## src/rtl/fp_addsub_pipe.sv

```systemverilog
// fp_addsub_pipe: IEEE-754 add/subtract, three register stages
// (align -> add/normalise -> round/pack) with valid/ready flow control.
// The S3 register is the output register, so the pipe holds at most three ops.
module fp_addsub_pipe #(
  parameter int EXP_BITS  = 8,
  parameter int MANT_BITS = 23,
  parameter int W         = EXP_BITS + MANT_BITS + 1
) (
  input  logic         clk,
  input  logic         reset_n,
  input  logic         in_valid,
  output logic         in_ready,
  input  logic         in_sub,
  input  logic [W-1:0] in_a,
  input  logic [W-1:0] in_b,
  output logic         out_valid,
  input  logic         out_ready,
  output logic [W-1:0] data_out,
  output logic [3:0]   flags_out
);

  // Significand with hidden bit plus guard/round/sticky.
  localparam int SW = MANT_BITS + 4;
  // Exponent with one headroom bit for carry and rounding increments.
  localparam int EW = EXP_BITS + 1;

  localparam logic [EXP_BITS-1:0] EXP_MAX   = '1;
  localparam logic [EXP_BITS-1:0] EXP_ONE   = EXP_BITS'(1);
  localparam logic [EXP_BITS-1:0] SHIFT_LIM = EXP_BITS'(MANT_BITS + 3);
  localparam logic [EW-1:0]       EW_ONE    = EW'(1);
  localparam logic [W-1:0]        QNAN      = {1'b0, EXP_MAX, 1'b1, {(MANT_BITS-1){1'b0}}};

  // ---------------------------------------------------------------------------
  // Flow control: each stage loads when the stage after it is empty or moving.
  // ---------------------------------------------------------------------------
  logic s1_valid, s2_valid, s3_valid;
  logic en1, en2, en3;

  assign en3       = !s3_valid || out_ready;
  assign en2       = !s2_valid || en3;
  assign en1       = !s1_valid || en2;
  assign in_ready  = reset_n && en1;
  assign out_valid = s3_valid;

  // ---------------------------------------------------------------------------
  // S1: unpack, classify, order by magnitude, align the smaller operand
  // ---------------------------------------------------------------------------
  logic                 a_sign, b_sign;
  logic [EXP_BITS-1:0]  a_exp, b_exp;
  logic [MANT_BITS-1:0] a_frac, b_frac;
  logic                 a_nan, b_nan, a_snan, b_snan, a_inf, b_inf, a_zero, b_zero;

  assign a_sign = in_a[W-1];
  assign b_sign = in_b[W-1] ^ in_sub;
  assign a_exp  = in_a[W-2:MANT_BITS];
  assign b_exp  = in_b[W-2:MANT_BITS];
  assign a_frac = in_a[MANT_BITS-1:0];
  assign b_frac = in_b[MANT_BITS-1:0];

  assign a_nan  = (a_exp == EXP_MAX) && (a_frac != '0);
  assign b_nan  = (b_exp == EXP_MAX) && (b_frac != '0);
  assign a_snan = a_nan && !a_frac[MANT_BITS-1];
  assign b_snan = b_nan && !b_frac[MANT_BITS-1];
  assign a_inf  = (a_exp == EXP_MAX) && (a_frac == '0);
  assign b_inf  = (b_exp == EXP_MAX) && (b_frac == '0);
  assign a_zero = (a_exp == '0) && (a_frac == '0);
  assign b_zero = (b_exp == '0) && (b_frac == '0);

  logic                 swap;
  logic                 big_sign, small_sign;
  logic [EXP_BITS-1:0]  big_exp, small_exp, big_eexp, small_eexp, exp_diff;
  logic [MANT_BITS-1:0] big_frac, small_frac;
  logic [SW-1:0]        big_man, small_man, small_al, lost;
  logic                 align_sticky;

  // Raw {exp,frac} ordering matches magnitude ordering, subnormals included.
  assign swap       = in_b[W-2:0] > in_a[W-2:0];
  assign big_sign   = swap ? b_sign : a_sign;
  assign small_sign = swap ? a_sign : b_sign;
  assign big_exp    = swap ? b_exp  : a_exp;
  assign small_exp  = swap ? a_exp  : b_exp;
  assign big_frac   = swap ? b_frac : a_frac;
  assign small_frac = swap ? a_frac : b_frac;

  assign big_eexp   = (big_exp == '0)   ? EXP_ONE : big_exp;
  assign small_eexp = (small_exp == '0) ? EXP_ONE : small_exp;
  assign exp_diff   = big_eexp - small_eexp;

  assign big_man   = {(big_exp != '0),   big_frac,   3'b000};
  assign small_man = {(small_exp != '0), small_frac, 3'b000};

  // Right shift of the smaller significand, lost bits folded into sticky.
  always_comb begin
    small_al     = '0;
    lost         = '0;
    align_sticky = 1'b0;
    if (exp_diff >= SHIFT_LIM) begin
      align_sticky = |small_man;
    end else begin
      small_al     = small_man >> exp_diff;
      lost         = small_man & ~({SW{1'b1}} << exp_diff);
      align_sticky = |lost;
    end
    small_al[0] = small_al[0] | align_sticky;
  end

  logic         sp_hit, sp_inv;
  logic [W-1:0] sp_val;

  // Special operands: the packed result is decided here and carried along.
  always_comb begin
    sp_hit = 1'b0;
    sp_inv = 1'b0;
    sp_val = '0;
    if (a_nan || b_nan) begin
      sp_hit = 1'b1;
      sp_val = QNAN;
      sp_inv = a_snan || b_snan;
    end else if (a_inf && b_inf && (a_sign != b_sign)) begin
      sp_hit = 1'b1;
      sp_val = QNAN;
      sp_inv = 1'b1;
    end else if (a_inf) begin
      sp_hit = 1'b1;
      sp_val = {a_sign, EXP_MAX, {MANT_BITS{1'b0}}};
    end else if (b_inf) begin
      sp_hit = 1'b1;
      sp_val = {b_sign, EXP_MAX, {MANT_BITS{1'b0}}};
    end else if (a_zero && b_zero) begin
      sp_hit = 1'b1;
      sp_val = {a_sign & b_sign, {(W-1){1'b0}}};
    end
  end

  logic                s1_sign, s1_sub, s1_sp, s1_sp_inv;
  logic [EXP_BITS-1:0] s1_exp;
  logic [SW-1:0]       s1_big, s1_small;
  logic [W-1:0]        s1_sp_val;

  // S1 register: captures operands only on the accepting edge.
  always_ff @(posedge clk) begin
    if (!reset_n) begin
      s1_valid <= 1'b0;
    end else if (en1) begin
      s1_valid <= in_valid;
      if (in_valid) begin
        s1_sign   <= big_sign;
        s1_sub    <= big_sign ^ small_sign;
        s1_exp    <= big_eexp;
        s1_big    <= big_man;
        s1_small  <= small_al;
        s1_sp     <= sp_hit;
        s1_sp_inv <= sp_inv;
        s1_sp_val <= sp_val;
      end
    end
  end

  // ---------------------------------------------------------------------------
  // S2: effective add/subtract and normalisation
  // ---------------------------------------------------------------------------
  function automatic logic [EW-1:0] lzc(input logic [SW-1:0] v);
    lzc = EW'(SW);
    for (int i = 0; i < SW; i++) begin
      if (v[i]) lzc = EW'(SW - 1 - i);
    end
  endfunction

  logic [SW:0]   sum;
  logic [EW-1:0] exp_w, lz, shamt, n_exp;
  logic [SW-1:0] n_man;
  logic          n_sign;

  assign exp_w = {1'b0, s1_exp};
  assign sum   = s1_sub ? ({1'b0, s1_big} - {1'b0, s1_small})
                        : ({1'b0, s1_big} + {1'b0, s1_small});

  // Carry shifts right; otherwise shift left, never taking the exponent below 1.
  always_comb begin
    n_man  = '0;
    n_exp  = exp_w;
    n_sign = s1_sign;
    lz     = lzc(sum[SW-1:0]);
    shamt  = '0;
    if (sum[SW]) begin
      n_man    = sum[SW:1];
      n_man[0] = sum[1] | sum[0];
      n_exp    = exp_w + EW_ONE;
    end else begin
      shamt = (lz > (exp_w - EW_ONE)) ? (exp_w - EW_ONE) : lz;
      n_man = sum[SW-1:0] << shamt;
      n_exp = exp_w - shamt;
    end
    // Exact cancellation of nonzero operands yields +0.
    if (sum == '0) n_sign = 1'b0;
  end

  logic          s2_sign, s2_sp, s2_sp_inv;
  logic [EW-1:0] s2_exp;
  logic [SW-1:0] s2_man;
  logic [W-1:0]  s2_sp_val;

  // S2 register.
  always_ff @(posedge clk) begin
    if (!reset_n) begin
      s2_valid <= 1'b0;
    end else if (en2) begin
      s2_valid <= s1_valid;
      if (s1_valid) begin
        s2_sign   <= n_sign;
        s2_exp    <= n_exp;
        s2_man    <= n_man;
        s2_sp     <= s1_sp;
        s2_sp_inv <= s1_sp_inv;
        s2_sp_val <= s1_sp_val;
      end
    end
  end

  // ---------------------------------------------------------------------------
  // S3: round to nearest even, detect overflow/underflow, pack
  // ---------------------------------------------------------------------------
  logic [MANT_BITS:0]   sig, fsig;
  logic [MANT_BITS+1:0] rsum;
  logic [EW-1:0]        fexp;
  logic                 g_bit, r_bit, s_bit, rnd_up, inexact, hidden;
  logic [W-1:0]         r_data;
  logic [3:0]           r_flags;

  assign sig     = s2_man[SW-1:3];
  assign g_bit   = s2_man[2];
  assign r_bit   = s2_man[1];
  assign s_bit   = s2_man[0];
  assign inexact = g_bit | r_bit | s_bit;
  assign rnd_up  = g_bit & (r_bit | s_bit | sig[0]);
  assign rsum    = {1'b0, sig} + {{(MANT_BITS+1){1'b0}}, rnd_up};

  // Rounding carry renormalises; a subnormal rounding up into bit MANT_BITS
  // becomes the smallest normal without any extra handling.
  always_comb begin
    fsig    = rsum[MANT_BITS:0];
    fexp    = s2_exp;
    r_data  = '0;
    r_flags = '0;
    if (rsum[MANT_BITS+1]) begin
      fsig = rsum[MANT_BITS+1:1];
      fexp = s2_exp + EW_ONE;
    end
    hidden = fsig[MANT_BITS];
    if (s2_sp) begin
      r_data  = s2_sp_val;
      r_flags = {s2_sp_inv, 3'b000};
    end else if (hidden && (fexp >= {1'b0, EXP_MAX})) begin
      r_data  = {s2_sign, EXP_MAX, {MANT_BITS{1'b0}}};
      r_flags = 4'b0101;
    end else begin
      r_data  = {s2_sign, (hidden ? fexp[EXP_BITS-1:0] : {EXP_BITS{1'b0}}),
                 fsig[MANT_BITS-1:0]};
      r_flags = {1'b0, 1'b0, (!hidden && inexact), inexact};
    end
  end

  // Output register: holds while the consumer stalls.
  always_ff @(posedge clk) begin
    if (!reset_n) begin
      s3_valid  <= 1'b0;
      data_out  <= '0;
      flags_out <= '0;
    end else if (en3) begin
      s3_valid <= s2_valid;
      if (s2_valid) begin
        data_out  <= r_data;
        flags_out <= r_flags;
      end
    end
  end

endmodule

```

## config.mk

```make
export PLATFORM = asap7
export DESIGN_NAME = fp_addsub_pipe
export DESIGN_NICKNAME = d
export VERILOG_FILES = /design/src/rtl/fp_addsub_pipe.sv
export SDC_FILE = /design/constraint.sdc
export NUM_CORES = 1
export LEC_CHECK = 0
export BUFFER_PORTS_ARGS = -buffer_cell BUFx4_ASAP7_75t_R
export CORE_MARGIN = 0.75
export CORE_UTILIZATION = 48
export CORNER = TC
export CTS_CLUSTER_DIAMETER = 10
export DETAILED_ROUTE_END_ITERATION = 6
export PLACE_DENSITY = 0.67
export SLEW_MARGIN = 20
export SYNTH_ARGS = -nofsm -noshare
export SYNTH_HDL_FRONTEND = slang
export SYNTH_SLANG_ARGS = --single-unit
```

## constraint.sdc

```tcl
# times in ps, capacitances in fF
create_clock -name clk -period 1485 [get_ports clk]
set_clock_uncertainty 5 [all_clocks]
set_input_delay 297 -clock clk [delete_from_list [all_inputs] [get_ports clk]]
set_output_delay 297 -clock clk [all_outputs]
set_load 1 [all_outputs]
```

==> results.cfg, run 1 <==
[run]
cap_violations = 0

[place]
dp_cells = 2385
place_congestion = 0.622
hpwl_microns = 5590
io_buffers = 106

[cells_and_area]
drive_gt1_frac = 0.377
final_core_util = 0.514
nNetsFinal = 2310
insertedDiodeCount = 0
syn_to_final_growth_pct = 5.66
fin_cells = 2421
fillers = 2766
layout.cells.most_common = INVx1
layout_common_cells = 203 x INVx1, 195 x AO21x1, 157 x AND2x2

[detailed_routing]
dr.pass1.iters = 4
viasPerCell = 8.93
ant_nets = 0
wl_m2_microns = 2450
wl_m3_microns = 3650
wl_per_cell_microns = 2.85
drc = 0
drt_wl_total_microns = 6890
routed-via-count = 21600
drtIter0Drc = 732
wl_m4_microns = 615

[sta]
grt_setup_unrepaired = no
setup_viol = 0
fin_crit_ps = 1185
hold_ws_ps = 46.6
final-hold-violation-count = 0
worst_pin_slew_ps = 210
period_share = 0.798
fmax_ghz = 0.844
final.setup.tns_ps = 0
slew_headroom = 0.345
drv_slew = 0

[run_status]
status = finished clean

[worst_hold_path]
min_path_type = register to register
hold-path-cell-count = 1

[setup_path]
crit_slowest_cell = DFFHQNx1
path_max_fanout = 22
cp.required_ps = 1557
crit_cells = 24
cp_cell_sequence = XNOR2x2 > AND4x1 > AO32x1 > AOI211x1 > AOI211x1 > OA21x2 > OR3x1 > OA21x2 > AO211x2 > OA21x2 > OA211x2 > OA222x2 > AO221x1 > OR3x1 > NAND2x1 > XNOR2x2 > NAND2x1 > FAx1 > FAx1 > NOR2x1 > OAI21x1 > AO31x2 > XNOR2x2 > OA21x2
arrival_ps = 1257
cpPeakStageDelay_ps = 96
end_kind = register
reg2regPathDepth = 24
ff2ff_setup_slack_ps = 300
path_common_cell = OA21x2
crit_buf_inv = 0
path_class = register to register
path_delay_family = compound AO/OA/AOI/OAI gates
startpoint_type = register

[grt]
global_route.usage.m2 = 0.286
top_usage_layer = M3
grt_pass1_wl_microns = 10300
grt_pass1_vias = 19000
grt-ovfl-total = 0
grtUsageTotal = 0.133
grt_use_m3 = 0.297
m4_usage = 0.0274
grt_max_degree = 62

[die]
fp.dieW_microns = 24.7
fp-row-count = 85
core_area_sq_um = 533
start_util = 0.487
die_h_microns = 24.7
die-area_sq_um = 612
pin_count = 107

[cts]
cts_setup_buffers = 0
clock_latency_ps = 86
cts.hold.buffers_added = 0
cts_buffer_depth = 2
ctsRootBufferMaster = BUFx8
clk_pin_slew_ps = 16
htreeDepth = 4
cts_tree = done
cts_buffers = 17
cts_resized = 0
cts.sinks = 147

[pwr]
total_leakage_power_uw = 0.241
ir_worst_vdd_uv = 996
power-per-cell-area_nw_per_um2 = 2770

[yosys]
yosysWarnings = 1
yosys_register_bits = 147
syn-num-nets = 2331
synth-main-ff-cell = DFFHQNx1
synth_cell_types = 47
synth_area_per_cell_sq_um = 0.115
synth_area_sq_um = 259
async_reset_ff_frac = 0
ys_seq_area_frac = 0.165
netlist_instances = 2259
==> logic make-up after synthesis <==
logic type,share of synthesized area
AO/OA/AOI/OAI,0.396
AND/OR/NAND/NOR,0.268
buffers and inverters,0.0826
flip-flops,0.165
XOR/XNOR,0.0656
adder cells (fa/ha/maj),0.0226
==> final cells by class <==
type                    count  area (sq um)  area share
multi-input cells        1746           195       0.712
flip-flops and latches    147          42.9       0.156
repair buffers            122          12.6      0.0458
inverters                 204          8.94      0.0326
clock buffers              18          5.74      0.0210
well taps                 170          4.96      0.0181
clock inverters            14          3.89      0.0142
==> sequential cells by signal, summed over array words and instances, names as in the netlist, 3 cells and up <==
signal,cells
data_out,32
s1_sp_val,3
flags_out,4
s2_sp_val,3
s1_big,24
s2_man,27
s2_exp,9
s1_small,27
s1_exp,8
==> layer usage <==
metal	vias up	part of all wire
M5	0	0.025
M3	1449	0.53
M1	8199	-
M4	160	0.089
M2	11800	0.36
M7	-	0
M6	0	0
==> worst paths after layout <==
check,from,end
max,s1_small[6],s2_exp[5]
max reg2reg,s1_small[6],s2_exp[5]
min reg2reg,s2_man[1],s2_man[1]
min,s2_man[1],s2_man[1]
==> power breakdown <==
group          total [uW]  switching (uW)  internal [uW]
sequential            188            35.1            153
clock                 161            68.8           91.9
combinational         412             218            194
==> worst register-to-register path: stages, from the launching register on <==
cell,delay (ps)
DFFHQNx1,96
XNOR2x2,70
AND4x1,28
AO32x1,41
AOI211x1,46
AOI211x1,58
OA21x2,43
OR3x1,38
OA21x2,32
AO211x2,30
OA21x2,60
OA211x2,66
OA222x2,33
AO221x1,58
OR3x1,65
NAND2x1,94
XNOR2x2,60
NAND2x1,17
FAx1,43
FAx1,65
NOR2x1,29
OAI21x1,20
AO31x2,24
XNOR2x2,35
OA21x2,23
==> per-stage QoR <==
step	cell area, sq um	setup WS [ps]	total power (uW)
6_report	274	300	761
5_1_grt	274	279	784
4_1_cts	274	321	757
3_5_place_dp	264	250	597
3_3_place_gp	264	260	594
2_1_floorplan	259	462	550
==> cell usage after synthesis, drive strengths merged, types with 57 or more instances <==
cell type / instances / area, sq um
AND2: 158 / 13.9
AND3: 106 / 9.29
AO21: 197 / 17.3
AOI21: 88 / 10.3
BUF: 162 / 12.5
DFFHQN: 147 / 42.9
INV: 204 / 8.94
NAND2: 150 / 13.1
OA21: 120 / 12.2
OA211: 134 / 15.6
OAI21: 57 / 6.65
OR2: 62 / 5.42
OR3: 110 / 9.64
XNOR2: 61 / 9.78
(Power assumes the default switching activity.)
==> run 2, diff against run 1 <==
--- a/config.mk
+++ b/config.mk
@@ -5,13 +5,14 @@
 export SDC_FILE = /design/constraint.sdc
 export NUM_CORES = 1
 export LEC_CHECK = 0
+export ABC_AREA = 1
 export BUFFER_PORTS_ARGS = -buffer_cell BUFx4_ASAP7_75t_R
 export CORE_MARGIN = 0.75
 export CORE_UTILIZATION = 48
 export CORNER = TC
 export CTS_CLUSTER_DIAMETER = 10
 export DETAILED_ROUTE_END_ITERATION = 6
-export PLACE_DENSITY = 0.67
+export PLACE_DENSITY = 0.7
 export SLEW_MARGIN = 20
 export SYNTH_ARGS = -nofsm -noshare
 export SYNTH_HDL_FRONTEND = slang
==> constraint.sdc (replaced) <==
# times in ps, capacitances in fF
create_clock -name clk -period 1050 [get_ports clk]
set_clock_uncertainty 5 [all_clocks]
set_input_delay 210 -clock clk [delete_from_list [all_inputs] [get_ports clk]]
set_output_delay 210 -clock clk [all_outputs]
set_load 1 [all_outputs]
==> run 2 against run 1 <==
Compared with the run above:
- worst hold slack improved by 0.52 ps
- first-iteration DRC count shrank 45%
- core utilization grew 0.47 points
==> results.cfg, run 2 <==
[yosys]
async_reset_ff_frac = 0
synth_area_sq_um = 265
synth_comb_area_leader = compound AO/OA/AOI/OAI gates
yosysWarnings = 1
synth-compound-area-share = 0.349
yosys_register_bits = 147
netlist_instances = 2505
synth_fa_ha_area_frac = 0.00776
yosys.area.top_type = DFFHQNx1
yosysMostFrequentCell = INVx1
synthTopCellsByArea = DFFHQNx1 16%, NOR2x1 10%, AO21x1 9.9%
synth-main-ff-cell = DFFHQNx1
synth_xor_area_frac = 0.0699
syn-num-nets = 2577
synth_area_per_cell_sq_um = 0.106
synth_cell_types = 48
synth_top_area_share = 0.162
synthSimpleGateAreaFrac = 0.314
synth_commonest_cells = 380 x INVx1, 308 x NOR2x1, 301 x AO21x1, 227 x NAND2x1, 217 x AOI21x1
ys_seq_area_frac = 0.162

[sta]
final-hold-violation-count = 0
hold_ws_ps = 47.1
fin_crit_ps = 986
grt_setup_unrepaired = no
slew_headroom = 0.255
drv_slew = 0
setup_viol = 0
final.setup.tns_ps = 0
worst_pin_slew_ps = 238
period_share = 0.939
layout_setup_ws_ps = 63.7
fmax_ghz = 1.01

[die]
die-area_sq_um = 625
core_area_sq_um = 545
fp.dieW_microns = 25.0
start_util = 0.486
pin_count = 107
fp-row-count = 86
die_h_microns = 25.0

[cts]
cts_tree = done
cts_resized = 0
cts.sinks = 147
clock_latency_ps = 88
ctsRootBufferMaster = BUFx8
clk_pin_slew_ps = 13
htreeDepth = 4
cts_setup_buffers = 0
cts_buffer_depth = 2
cts_buffers = 17
cts.hold.buffers_added = 0

[pwr]
ir_worst_vdd_uv = 2110
power-per-cell-area_nw_per_um2 = 5200
power_uw = 1470
total_leakage_power_uw = 0.230

[run_status]
status = finished clean

[place]
io_buffers = 106
dpl_worst_slack_ps = 26.5
place_congestion = 0.637
hpwl_microns = 5090

[grt]
grt_max_degree = 71
grtUsageTotal = 0.120
grt_pass1_wl_microns = 9530
grt-ovfl-total = 0
grt_pass1_vias = 18800

[cells_and_area]
regMostFlops = data_out
layout.cells.most_common = INVx1
layout_common_cells = 378 x INVx1, 308 x NOR2x1, 301 x AO21x1
insertedDiodeCount = 0
syn_to_final_growth_pct = 6.82
final_core_util = 0.519
drive_gt1_frac = 0.210
largest_register_ffs = 32
nNetsFinal = 2621
reg_top3 = data_out: 32 flops, s1_small: 27 flops, s2_man: 27 flops

[detailed_routing]
wl_m2_microns = 2370
wl_per_cell_microns = 2.23
drt_wl_total_microns = 6090
ant_nets = 0
viasPerCell = 7.58
wl_m4_microns = 516
drc = 0
routed-via-count = 20700
drtIter0Drc = 399
dr.pass1.iters = 4
wl_m3_microns = 3060

[run]
cap_violations = 0

[setup_path]
startpoint_type = register
ff2ff_setup_slack_ps = 64
reg2reg_to = s2_exp[8]
arrival_ps = 1046
path_max_fanout = 23
crit_slowest_cell = DFFHQNx1
setup.worst_path.end = s2_exp[8]
path_class = register to register
reg2regPathDepth = 33
path_common_cell = OAI21x1
timing.rr.start = s1_small[4]
cp.required_ps = 1109
end_kind = register
worstSetupStartpoint = s1_small[4]
cpPeakStageDelay_ps = 94

[worst_hold_path]
min_path_type = register to register
## run 2: power by group
| group | switching, uW | total (uW) | internal [uW] |
|---|---|---|---|
| Clock | 80.5 | 233 | 152 |
| Sequential | 38.8 | 264 | 225 |
| Combinational | 590 | 975 | 384 |
| Total | 710 | 1470 | 762 |
## run 2: critical path, delay by kind of cell, from the launching register on
| kind | cells | cell delay [ps] |
|---|---|---|
| AND/OR/NAND/NOR | 13 | 306 |
| buffers and inverters | 1 | 34 |
| XOR/XNOR | 2 | 74 |
| AO/OA/AOI/OAI | 15 | 336 |
| flip-flops | 1 | 94 |
| adder cells (fa/ha/maj) | 2 | 104 |
## run 2: cell families (layout without fill, tap and decap cells)
logic type,count (synthesis),count (layout)
buffers and inverters,500,555
adder cells (fa/ha/maj),14,14
AND/OR/NAND/NOR,864,864
flip-flops,147,147
XOR/XNOR,115,115
AO/OA/AOI/OAI,865,865
## run 2: cell type report
type | instances | area (sq um)
clock buffer | 23 | 7.29
multi-input combinational | 1858 | 196
inverter | 391 | 17.4
timing repair buffer | 134 | 13.4
clock inverter | 7 | 0.831
tap | 172 | 5.02
fill | 2936 | 262
sequential | 147 | 42.9
## run 2: worst min-delay path by stage
stage | start | end | slack, ps | cells after the start
after global routing | s2_man[20] | s2_man[20] | 48 | 1
after CTS | s2_man[20] | s2_man[20] | 47 | 1
after detailed placement | s2_man[20] | s2_man[20] | 47 | 1
after floorplan | s2_man[20] | s2_man[20] | 45 | 1
final | s2_man[20] | s2_man[20] | 47 | 1
after global placement | s2_man[20] | s2_man[20] | 47 | 1
## run 2: through the flow
stage | cells | cell area [sq um]
after floorplan | 2505 | 265
after global placement | 2702 | 275
after detailed placement | 2702 | 275
after CTS | 2732 | 283
after global routing | 2732 | 283
final | 2732 | 283
## run 2: per-layer routing
layer | GRT usage | part of all wire
M5 | 0.0273 | 0.022
M4 | 0.0275 | 0.085
M2 | 0.276 | 0.39
M7 | 0 | 0.00049
M3 | 0.247 | 0.50
M6 | 0 | 0
==> run 3, diff against run 2 <==
--- a/config.mk
+++ b/config.mk
@@ -7,12 +7,14 @@
 export LEC_CHECK = 0
 export ABC_AREA = 1
 export BUFFER_PORTS_ARGS = -buffer_cell BUFx4_ASAP7_75t_R
+export CELL_PAD_IN_SITES_DETAIL_PLACEMENT = 1
+export CELL_PAD_IN_SITES_GLOBAL_PLACEMENT = 2
 export CORE_MARGIN = 0.75
-export CORE_UTILIZATION = 48
+export CORE_UTILIZATION = 36
 export CORNER = TC
 export CTS_CLUSTER_DIAMETER = 10
 export DETAILED_ROUTE_END_ITERATION = 6
-export PLACE_DENSITY = 0.7
+export PLACE_DENSITY_LB_ADDON = 0.1
 export SLEW_MARGIN = 20
 export SYNTH_ARGS = -nofsm -noshare
 export SYNTH_HDL_FRONTEND = slang
==> run 3 against run 2 <==
Compared with the run above:
- sequential power is essentially flat
- critical endpoint is now s1_small[21]
- final cell count up 3.4%
- highest routed layer is now M5
- count of clock-buffer cells in the layout decreased by 4
==> results.cfg, run 3 (same netlist as run 2, synthesis figures left out) <==
[run_status]
status = finished clean

[die]
core_area_sq_um = 732
fp-row-count = 100
pin_count = 107
start_util = 0.362
die-area_sq_um = 820
fp.dieW_microns = 28.6
die_h_microns = 28.6

[cells_and_area]
layout_common_cells = 378 x INVx1, 308 x NOR2x1, 301 x AO21x1
syn_to_final_growth_pct = 8.33
fillers = 4780
insertedDiodeCount = 0
reg_top3 = data_out: 32 flops, s1_small: 27 flops, s2_man: 27 flops
regMostFlops = data_out
largest_register_ffs = 32
nNetsFinal = 2632
multiInputGateArea_sq_um = 196
drive_gt1_frac = 0.214
layout.cells.most_common = INVx1
seq_area_sq_um = 42.9

[run]
cap_violations = 0

[grt]
grt_pass1_vias = 19700
grtUsageTotal = 0.110
grt_max_degree = 54
grt_pass1_wl_microns = 11300
grt-ovfl-total = 0

[cts]
cts_buffers = 17
cts_resized = 0
cts.hold.buffers_added = 0
htreeDepth = 4
clock_latency_ps = 90
cts_buffer_depth = 2
ctsRootBufferMaster = BUFx8
cts.sinks = 147
cts_setup_buffers = 0
cts_tree = done
clk_pin_slew_ps = 14

[pwr]
ir_worst_vdd_uv = 2130
seqPwrFrac = 0.179
power_switching_uw = 733
switching_share = 0.499
power-per-cell-area_nw_per_um2 = 5120
total_leakage_power_uw = 0.230
combPwrFrac = 0.675
internal-power_uw = 737
p_clk_frac = 0.146

[setup_path]
arrival_ps = 1032
path_max_fanout = 24
path_common_cell = NAND2x1
timing.rr.start = s1_big[4]
reg2regPathDepth = 32
path_class = primary input to register
startpoint_type = primary input
cpPeakStageDelay_ps = 42
worstSetupStartpoint = in_a[21]
cp.required_ps = 1111
ff2ff_setup_slack_ps = 81
end_kind = register
crit_slowest_cell = XNOR2x2
reg2reg_to = s2_exp[8]
setup.worst_path.end = s1_small[21]

[sta]
period_share = 0.924
fmax_ghz = 1.03
final.setup.tns_ps = 0
setup_viol = 0
final-hold-violation-count = 0
worst_pin_slew_ps = 224
slew_headroom = 0.300
hold_ws_ps = 45.4
drv_slew = 0
grt_setup_unrepaired = no
fin_crit_ps = 970

[detailed_routing]
viasPerCell = 7.22
drtIter0Drc = 238
drc = 0
dr.pass1.iters = 5
routed-via-count = 20400
drt_wl_total_microns = 7450
ant_nets = 0
wl_per_cell_microns = 2.64

[place]
io_buffers = 106
hpwl_microns = 6380
place_congestion = 0.592

[worst_hold_path]
min_path_type = register to register
==> run 3: cell count changes in the layout (fill, tap and decap cells not counted) <==
cell / previous run / this run
BUFx10: 0 / 2
BUFx24: 4 / 0
BUFx3: 26 / 34
BUFx4f: 2 / 0
BUFx6f: 2 / 5
CKINVDCx5p33: 1 / 2
CKINVDCx6p67: 0 / 3
CKINVDCx8: 0 / 2
INVx3: 7 / 5
INVx6: 1 / 2
INVx8: 0 / 1
==> run 3: critical path, delay by kind of cell <==
| kind | cells | cell delay, ps |
|---|---|---|
| AOI/OAI and AO/OA | 11 | 238 |
| xor gates and xnor gates | 1 | 42 |
| buffers and inverters | 5 | 122 |
| and+or+nand+nor | 17 | 393 |
==> run 3: area by class of cell <==
type / count / area share
clock buffer: 19 / 0.0199
clock inverter: 13 / 0.0103
inverter: 391 / 0.0607
multi-input combinational: 1858 / 0.684
sequential: 147 / 0.149
tap: 251 / 0.0255
timing repair buffer: 145 / 0.0506
==> run 3: metal layers <==
layer	global-route usage	vias up	wire [microns]
M6	0	0	0
M7	0	-	0
M3	0.253	485	4100
M1	-	8287	-
M4	0.0145	84	240
M5	0.0159	0	107
M2	0.240	11500	3000
==> run 3: worst min-delay path by stage <==
stage                   from  cells after the start            end
2_1_floorplan     s2_man[20]                      1     s2_man[20]
3_3_place_gp   s1_sp_val[29]                      1  s2_sp_val[30]
3_5_place_dp   s1_sp_val[29]                      1  s2_sp_val[30]
4_1_cts        s1_sp_val[22]                      1  s2_sp_val[22]
5_1_grt        s1_sp_val[22]                      1  s2_sp_val[22]
6_report       s1_sp_val[22]                      1  s2_sp_val[22]
==> run 3: through the flow <==
step / worst slack [ps] / instance area (sq um) / utilization / instances / total power (uW)
global route: 33.3 / 287 / 0.392 / 2824 / 1540
finish: 79.6 / 287 / 0.392 / 2824 / 1470
global placement: 29.8 / 278 / 0.380 / 2790 / 1260
floorplan: 127 / 265 / - / 2505 / 1140
CTS: 79.6 / 287 / 0.392 / 2822 / 1480
detailed placement: 20.1 / 278 / 0.380 / 2790 / 1270
==> run 3: power groups by stage <==
| stage | clock network (uW) | registers [uW] | logic, uW |
|---|---|---|---|
| 2_1_floorplan | 0 | 257 | 879 |
| 3_3_place_gp | 0 | 268 | 993 |
| 3_5_place_dp | 0 | 269 | 998 |
| 4_1_cts | 219 | 264 | 1000 |
| 5_1_grt | 224 | 266 | 1050 |
| 6_report | 215 | 263 | 993 |
